<file path="src/rtl/aes_ctr_pkg.sv">
// Shared widths, state encoding and counter helper for the AES-CTR stream sequencer.
package aes_ctr_pkg;

    localparam int unsigned BLOCK_W = 128;
    localparam int unsigned KEY_W   = 128;

    typedef enum logic [2:0] {
        ST_IDLE  = 3'd0,
        ST_KEY   = 3'd1,
        ST_FETCH = 3'd2,
        ST_CORE  = 3'd3,
        ST_WAIT  = 3'd4,
        ST_OUT   = 3'd5
    } state_t;

    // Counter block advances across the full block width and wraps modulo 2^128.
    function automatic logic [BLOCK_W-1:0] ctr_inc(input logic [BLOCK_W-1:0] ctr);
        return ctr + BLOCK_W'(1);
    endfunction

endpackage

</file>
<file path="src/rtl/aes_ctr_sequencer.sv">
// Runs a multi-block AES-CTR stream through one shared AES core and key-expansion unit,
// one block in flight at a time, with valid/ready plaintext input and ciphertext output.
module aes_ctr_sequencer
    import aes_ctr_pkg::*;
#(
    parameter int unsigned CNT_W = 16
) (
    input  logic               clk,
    input  logic               reset,
    input  logic               cfg_valid,
    output logic               cfg_ready,
    input  logic [KEY_W-1:0]   cfg_key,
    input  logic [BLOCK_W-1:0] cfg_ctr,
    input  logic [CNT_W-1:0]   cfg_len,
    input  logic               abort,
    input  logic               s_valid,
    output logic               s_ready,
    input  logic [BLOCK_W-1:0] s_data,
    output logic               m_valid,
    input  logic               m_ready,
    output logic [BLOCK_W-1:0] m_data,
    output logic               key_start,
    output logic [KEY_W-1:0]   key_out,
    input  logic               key_done,
    output logic               core_start,
    output logic [BLOCK_W-1:0] core_block,
    input  logic [BLOCK_W-1:0] core_result,
    input  logic               core_done,
    output logic               busy,
    output logic               done
);

    state_t               state;
    state_t               state_nxt;
    logic [BLOCK_W-1:0]   ctr;
    logic [BLOCK_W-1:0]   ctr_nxt;
    logic [CNT_W-1:0]     remaining;
    logic [CNT_W-1:0]     remaining_nxt;
    logic [BLOCK_W-1:0]   plain;
    logic [BLOCK_W-1:0]   plain_nxt;
    logic [BLOCK_W-1:0]   m_data_nxt;
    logic                 m_valid_nxt;
    logic [KEY_W-1:0]     key_out_nxt;
    logic [BLOCK_W-1:0]   core_block_nxt;
    logic                 key_start_nxt;
    logic                 core_start_nxt;
    logic                 done_nxt;
    logic                 cfg_ready_nxt;
    logic                 s_ready_nxt;
    logic                 busy_nxt;

    // State and datapath registers; every output is a flop.
    always_ff @(posedge clk) begin
        if (reset) begin
            state      <= ST_IDLE;
            ctr        <= '0;
            remaining  <= '0;
            plain      <= '0;
            m_data     <= '0;
            m_valid    <= 1'b0;
            key_out    <= '0;
            core_block <= '0;
            key_start  <= 1'b0;
            core_start <= 1'b0;
            done       <= 1'b0;
            cfg_ready  <= 1'b1;
            s_ready    <= 1'b0;
            busy       <= 1'b0;
        end else begin
            state      <= state_nxt;
            ctr        <= ctr_nxt;
            remaining  <= remaining_nxt;
            plain      <= plain_nxt;
            m_data     <= m_data_nxt;
            m_valid    <= m_valid_nxt;
            key_out    <= key_out_nxt;
            core_block <= core_block_nxt;
            key_start  <= key_start_nxt;
            core_start <= core_start_nxt;
            done       <= done_nxt;
            cfg_ready  <= cfg_ready_nxt;
            s_ready    <= s_ready_nxt;
            busy       <= busy_nxt;
        end
    end

    // Next-state and next-register logic; abort overrides every transition.
    always_comb begin
        state_nxt      = state;
        ctr_nxt        = ctr;
        remaining_nxt  = remaining;
        plain_nxt      = plain;
        m_data_nxt     = m_data;
        m_valid_nxt    = m_valid;
        key_out_nxt    = key_out;
        core_block_nxt = core_block;
        key_start_nxt  = 1'b0;
        done_nxt       = 1'b0;

        if (abort) begin
            state_nxt      = ST_IDLE;
            ctr_nxt        = '0;
            remaining_nxt  = '0;
            plain_nxt      = '0;
            m_data_nxt     = '0;
            m_valid_nxt    = 1'b0;
            key_out_nxt    = '0;
            core_block_nxt = '0;
        end else begin
            unique case (state)
                ST_IDLE: begin
                    if (cfg_valid) begin
                        key_out_nxt   = cfg_key;
                        ctr_nxt       = cfg_ctr;
                        remaining_nxt = cfg_len;
                        if (cfg_len == '0) begin
                            done_nxt = 1'b1;
                        end else begin
                            state_nxt     = ST_KEY;
                            key_start_nxt = 1'b1;
                        end
                    end
                end
                ST_KEY: begin
                    if (key_done) begin
                        state_nxt = ST_FETCH;
                    end
                end
                ST_FETCH: begin
                    if (s_valid) begin
                        plain_nxt      = s_data;
                        core_block_nxt = ctr;
                        state_nxt      = ST_CORE;
                    end
                end
                ST_CORE: begin
                    state_nxt = ST_WAIT;
                end
                ST_WAIT: begin
                    if (core_done) begin
                        m_data_nxt    = core_result ^ plain;
                        m_valid_nxt   = 1'b1;
                        ctr_nxt       = ctr_inc(ctr);
                        remaining_nxt = remaining - CNT_W'(1);
                        state_nxt     = ST_OUT;
                    end
                end
                ST_OUT: begin
                    if (m_ready) begin
                        m_valid_nxt = 1'b0;
                        if (remaining == '0) begin
                            state_nxt = ST_IDLE;
                            done_nxt  = 1'b1;
                        end else begin
                            state_nxt = ST_FETCH;
                        end
                    end
                end
                default: begin
                    state_nxt = ST_IDLE;
                end
            endcase
        end

        // Status strobes are decoded from the state being entered so they line up with it.
        core_start_nxt = (state_nxt == ST_CORE);
        cfg_ready_nxt  = (state_nxt == ST_IDLE);
        s_ready_nxt    = (state_nxt == ST_FETCH);
        busy_nxt       = (state_nxt != ST_IDLE);
    end

endmodule
</file>
<file path="config.mk">
export PLATFORM = asap7
export DESIGN_NAME = aes_ctr_sequencer
export DESIGN_NICKNAME = d
export VERILOG_FILES = /design/src/rtl/aes_ctr_pkg.sv /design/src/rtl/aes_ctr_sequencer.sv
export SDC_FILE = /design/constraint.sdc
export NUM_CORES = 2
export LEC_CHECK = 0
export ABC_AREA = 1
export BUFFER_PORTS_ARGS = -buffer_cell BUFx2_ASAP7_75t_R
export CAP_MARGIN = 10
export CORE_ASPECT_RATIO = 1.1
export CORE_MARGIN = 1
export CORE_UTILIZATION = 56
export CORNER = BC
export DETAILED_ROUTE_END_ITERATION = 8
export PLACE_DENSITY = 0.83
export SYNTH_ARGS = -nofsm -noshare
export SYNTH_HDL_FRONTEND = slang
export SYNTH_SLANG_ARGS = --single-unit
</file>
<file path="constraint.sdc">
# times in ps, capacitances in fF
create_clock -name clk -period 252 [get_ports clk]
set_clock_uncertainty 10 [all_clocks]
set_input_delay 0 -clock clk [delete_from_list [all_inputs] [get_ports clk]]
set_output_delay 0 -clock clk [all_outputs]
set_load 5 [all_outputs]
</file>
### Word level (Yosys, flattened, before mapping)

Index checks and enable logic that the tools add are counted.

* bits in registers: 666
* input bits: 536

* $add $sub $neg: 2
* equality and inequality tests: 10
* mux-type cells: 24
* bitwise logic cells: 3
* reductions and logical operators: 14

Operators by type and width (number)
* 128-bit two-way mux: 2
* 128-bit case mux with 2 select lines: 1
* 128-bit by 1-bit adder with 128-bit output (second input constant): 1
* 128-bit XOR: 1
* 16-bit zero test: 2
* 16-bit two-way mux: 2
* 16-bit case mux with 2 select lines: 1
* 3-bit two-way mux: 7
* 3-bit case mux with 6 select lines: 1
* 16-bit by 1-bit subtractor with 16-bit output (second input constant): 1
* 3-bit by 2-bit == test with 1-bit output (second input constant): 4
* 1-bit two-way mux: 7
* 3-bit == test (second input constant): 2
* 3-bit zero test: 2
* 2-bit != test (second input constant): 3
* 2-bit AND reduction: 3
* 3-bit AND reduction: 2
* 1-bit case mux with 2 select lines: 2
* 2-bit nonzero test: 2
* 4-bit OR reduction: 1
* 3-bit by 1-bit == test with 1-bit output (second input constant): 1
* 3-bit nonzero test: 1
* 2-bit two-way mux: 1
* 1-bit NOT: 2
* 2-bit OR reduction: 1

### Logic depth before layout (Yosys ltp)

* depth after elaboration: 6
* gate-level depth with buffers: 13
* gate-level depth less buffers: 12

### Least setup slack after synthesis

No wires, ideal clock.

* path kind: register to register
* from: register ctr[15]
* to: register ctr[40]
* library setup time: 13.9 ps
* arrival: 208.4 ps
* setup slack: 19.7 ps
* stages on the path, launching flop included: 11
* buffers on the path: 0
* clock period less this slack: 232.3 ps
* cell sequence: DFFHQNx1 > NOR2x1 > NAND2x1 > NOR2x1 > NAND2x2 > INVx2 > NAND2x1 > NOR2x1 > XOR2x2 > AO21x1 > AOI21x1

* longest elaborated chain between the ends: 3

Ends and longest elaborated chain
* start, declared: line aes_ctr_sequencer.sv:35 `logic [BLOCK_W-1:0] ctr;`
* start signal, assigned: line aes_ctr_sequencer.sv:71 `ctr <= ctr_nxt;`
* 128-bit by 1-bit adder with 128-bit output: line aes_ctr_pkg.sv:18 `return ctr + BLOCK_W'(1);`
* 128-bit two-way mux: line aes_ctr_sequencer.sv:140 `if (core_done) begin`
* 128-bit case mux with 2 select lines: line aes_ctr_sequencer.sv:110 `unique case (state)`

Every way passes these cells. The select of a mux whose other input is x is not followed.
A chain may end at the register's enable or synchronous reset.

### Final worst setup path

* from: register state[1]
* to: register m_data[25]

* longest elaborated chain between the ends: 2

Ends and longest elaborated chain
* start, declared: line aes_ctr_sequencer.sv:33 `state_t state;`
* start signal, assigned: line aes_ctr_sequencer.sv:70 `state <= state_nxt;`
* 3-bit == test: line aes_ctr_sequencer.sv:110
* 2-bit AND reduction (no source line)
* end signal, assigned: line aes_ctr_sequencer.sv:74 `m_data <= m_data_nxt;`
* end, declared: line aes_ctr_sequencer.sv:21 `output logic [BLOCK_W-1:0] m_data,`

Every way passes these cells.

==> metrics.txt <==
IR Drop Worst-Case VDD 8.63 mV; via-per-instance ratio 7.73; largest area contributor in the netlist DFFHQNx1_ASAP7_75t_R; GRT Resource Usage Total 0.199; violations in the final reports negative hold slack, negative setup slack; Post-Layout Cell Count 8019; share of synthesized area occupied by flip-flops and latches 0.370; count of antenna diodes in the layout 0; number of placement rows 118; worst slew margin relative to its limit 0.422; Distinct cells, synth 35; Max Clk Rate 3530 MHz; number of warnings issued by yosys 1; actual transition at the worst max-transition pin 185 ps; biggest fanout along the worst timing path 64; cells along the critical path INVx3 -> NOR2x2 -> AND3x4 -> BUFx12f -> BUFx24 -> NOR2x1 -> AO21x1 -> BUFx2 -> AND2x2; crit path launch type flip-flop; clock tree from TritonCTS done; share of the synthesized netlist area taken by xor and xnor gates 0.0480; element type at the critical path end flip-flop; core region area between 900 and 1000 um^2; Period Utilization, post-route 1.12; chip width 31.2 um; clock buffer depth 3; post-DP HPWL 12700 um; master of the slowest instance on the critical path DFFHQNx2_ASAP7_75t_R; Max H-tree Level 2; worst setup slack after layout -31.3 ps; largest net degree at the start of global routing 105; share of the synthesized area in compound gates (AO/OA/AOI/OAI) 0.257; Final setup violation count 59; net count after synthesis 4856; WP buf/inv 4; Initial Utilization 0.566; Post-synth ARST share 0; max-cap check violation count 0; setup repair after global routing missed its margin true; number of iterations in the first detailed-routing pass 6; Clock Sinks about 670; floorplan die area about 1100 um^2; delay of the slowest critical-path stage 48 ps; cell types with the highest counts after synthesis DFFHQNx1_ASAP7_75t_R, NAND2x1_ASAP7_75t_R, OA21x2_ASAP7_75t_R; number of nets with antenna violations after detailed routing 0; y dimension of the die 34.1 um; violation count after the first detailed-route iteration 1318; post-synthesis average cell area 0.121 um^2; total number of nets in the final design 8234; data arrival time of the critical path 340 ps; first-pass GRT wire length 26300 um; number of vias after detailed routing 61900; flop and latch count out of synthesis 666; outcome complete, but fails checks; simple-gate share of the synthesized area 0.240; total design power 9.36 mW; clock-pin slew on the worst setup and hold paths 16 ps; WP data required 309 ps; Power per Cell Area 11700 nW/um^2; number of buffers created by CTS 36; total detailed-routing wirelength 25800 um; total instance count after detailed placement 5483; final hold violation count 191; area growth from synthesis to layout 52.9%; post-layout util 0.865; drc violations 0; path type of the worst setup path flip-flop to flip-flop; area share of the largest cell type after synthesis 0.370; cell types with the largest area share after synthesis DFFHQNx1_ASAP7_75t_R, OA21x2_ASAP7_75t_R, NAND2x1_ASAP7_75t_R, NOR2x1_ASAP7_75t_R, INVx1_ASAP7_75t_R; Clock Latency Late Sink between 70 and 80 ps; global placer's final weighted congestion 0.666; GRT overflow 0; detailed-route wire length per cell 3.22 um; CP delay by family, top simple AND/OR/NAND/NOR gates; number of primary I/O pins ~930; leakage component of the power 532 nW; clock period minus final worst setup slack 283 ps; combinational family with the most area after synthesis compound AO/OA/AOI/OAI gates; worst slack, placed approximately 1.8 ps; Hold Slack -39.2 ps; arithmetic-cell share of the synthesized area counting full adders, half adders and majority gates 0; mapped cell area 525 um^2; port bufs a little over 900; path category of the worst min-delay check input port to flip-flop; Most used DFF post-synth DFFHQNx1_ASAP7_75t_R; most instantiated library cell after synthesis DFFHQNx1_ASAP7_75t_R; ratio of cells with drive above 1 in the final layout 0.627; Final Max Tran Viols 0; cell count after synthesis 4320; clk root buf BUFx8_ASAP7_75t_R; via count of the first global-routing pass ~45000
==> kinds of logic (layout without fill, tap and decap cells) <==
kind of cell / after synthesis / after routing
buffers and inverters: 817 / 4220
AOI/OAI and AO/OA: 1281 / 1281
xor gates and xnor gates: 157 / 157
DFF: 666 / 666
and+or+nand+nor: 1399 / 1399
==> worst min-delay path, cell delays in order <==
cell and delay [ps]:
BUFx2_ASAP7_75t_R 11, BUFx2_ASAP7_75t_R 13, BUFx2_ASAP7_75t_R 13, OA211x2_ASAP7_75t_R 21
==> final cells by class <==
| cell class | instances | area [um^2] |
|---|---|---|
| multi-input combinational | 2837 | 288 |
| timing repair buffer | 3594 | 271 |
| sequential | 666 | 194 |
| fill | 2547 | 125 |
| inverter | 563 | 25.0 |
| clock buffer | 55 | 14.2 |
| tap | 296 | 8.63 |
| clock inverter | 8 | 1.25 |
==> what timing repair did <==
action,in CTS,in global routing
resized for setup,4,60
hold endpoints to repair,632,537
hold buffers,1110,1339
setup buffers,1,23
pin swaps,0,28
endpoints found under the setup margin,2,167
==> state kept, by name, indices dropped and copies added (netlist names), 3 cells and up <==
register	flops
core_block	128
ctr	128
state	3
plain	128
remaining	16
m_data	128
key_out	128
==> cells in the final DEF (no fill, tap or decap), types with 6 or more instances in the layout <==
cell                  instances
BUFx2_ASAP7_75t_R          3378
DFFHQNx1_ASAP7_75t_R        651
NAND2x1_ASAP7_75t_R         576
OA21x2_ASAP7_75t_R          572
INVx1_ASAP7_75t_R           549
NOR2x1_ASAP7_75t_R          466
AO21x1_ASAP7_75t_R          243
AND2x2_ASAP7_75t_R          225
AOI21x1_ASAP7_75t_R         171
BUFx3_ASAP7_75t_R           148
OA211x2_ASAP7_75t_R         138
OAI21x1_ASAP7_75t_R         132
XNOR2x2_ASAP7_75t_R         128
BUFx6f_ASAP7_75t_R           59
NOR2x2_ASAP7_75t_R           33
BUFx16f_ASAP7_75t_R          32
AND3x1_ASAP7_75t_R           29
XOR2x2_ASAP7_75t_R           29
NAND2x2_ASAP7_75t_R          25
DFFHQNx2_ASAP7_75t_R         15
BUFx4f_ASAP7_75t_R           14
NOR3x1_ASAP7_75t_R           13
NAND3x1_ASAP7_75t_R          10
OR4x1_ASAP7_75t_R             8
AOI221x1_ASAP7_75t_R          8
INVx3_ASAP7_75t_R             7
OAI22x1_ASAP7_75t_R           7
INVx2_ASAP7_75t_R             6
==> power by group <==
part	total (mW)	leakage, nW	switching, mW	internal (mW)
clock	3.19	14.7	1.59	1.60
combinational	2.04	407	0.896	1.14
sequential	4.14	110	0.0669	4.07
total	9.36	532	2.56	6.81
==> path summary, 6_finish.rpt <==
check	cells past startpoint	slack, ps	startpoint	endpoint
min	4	-39	s_data[112]	plain[112]$_SDFFE_PP0P_
min reg2reg	2	36	core_block[43]$_SDFFE_PP0P_	core_block[43]$_SDFFE_PP0P_
max	9	-31	state[1]$_SDFF_PP0_	m_data[25]$_SDFFE_PP0P_
max reg2reg	9	-31	state[1]$_SDFF_PP0_	m_data[25]$_SDFFE_PP0P_
==> through the flow <==
step	area [um^2]	setup TNS [ps]
3_5_place_dp	603	0
2_1_floorplan	525	0
6_report	802	-520
3_3_place_gp	603	0
4_1_cts	700	0
5_1_grt	802	-405
==> layer usage <==
| metal | vias up | wire length [um] | part of all wire | track usage |
|---|---|---|---|---|
| M2 | 30600 | 6210 | 0.24 | 0.390 |
| M1 | 20500 | - | - | - |
| M6 | 18 | 50 | 0.0019 | 0.00110 |
| M3 | 8767 | 11900 | 0.46 | 0.417 |
| M5 | 86 | 2610 | 0.10 | 0.0779 |
| M4 | 2022 | 5020 | 0.19 | 0.0856 |
| M7 | - | 54 | 0.0021 | 0.000943 |
Power figures use the tool's default switching activity.
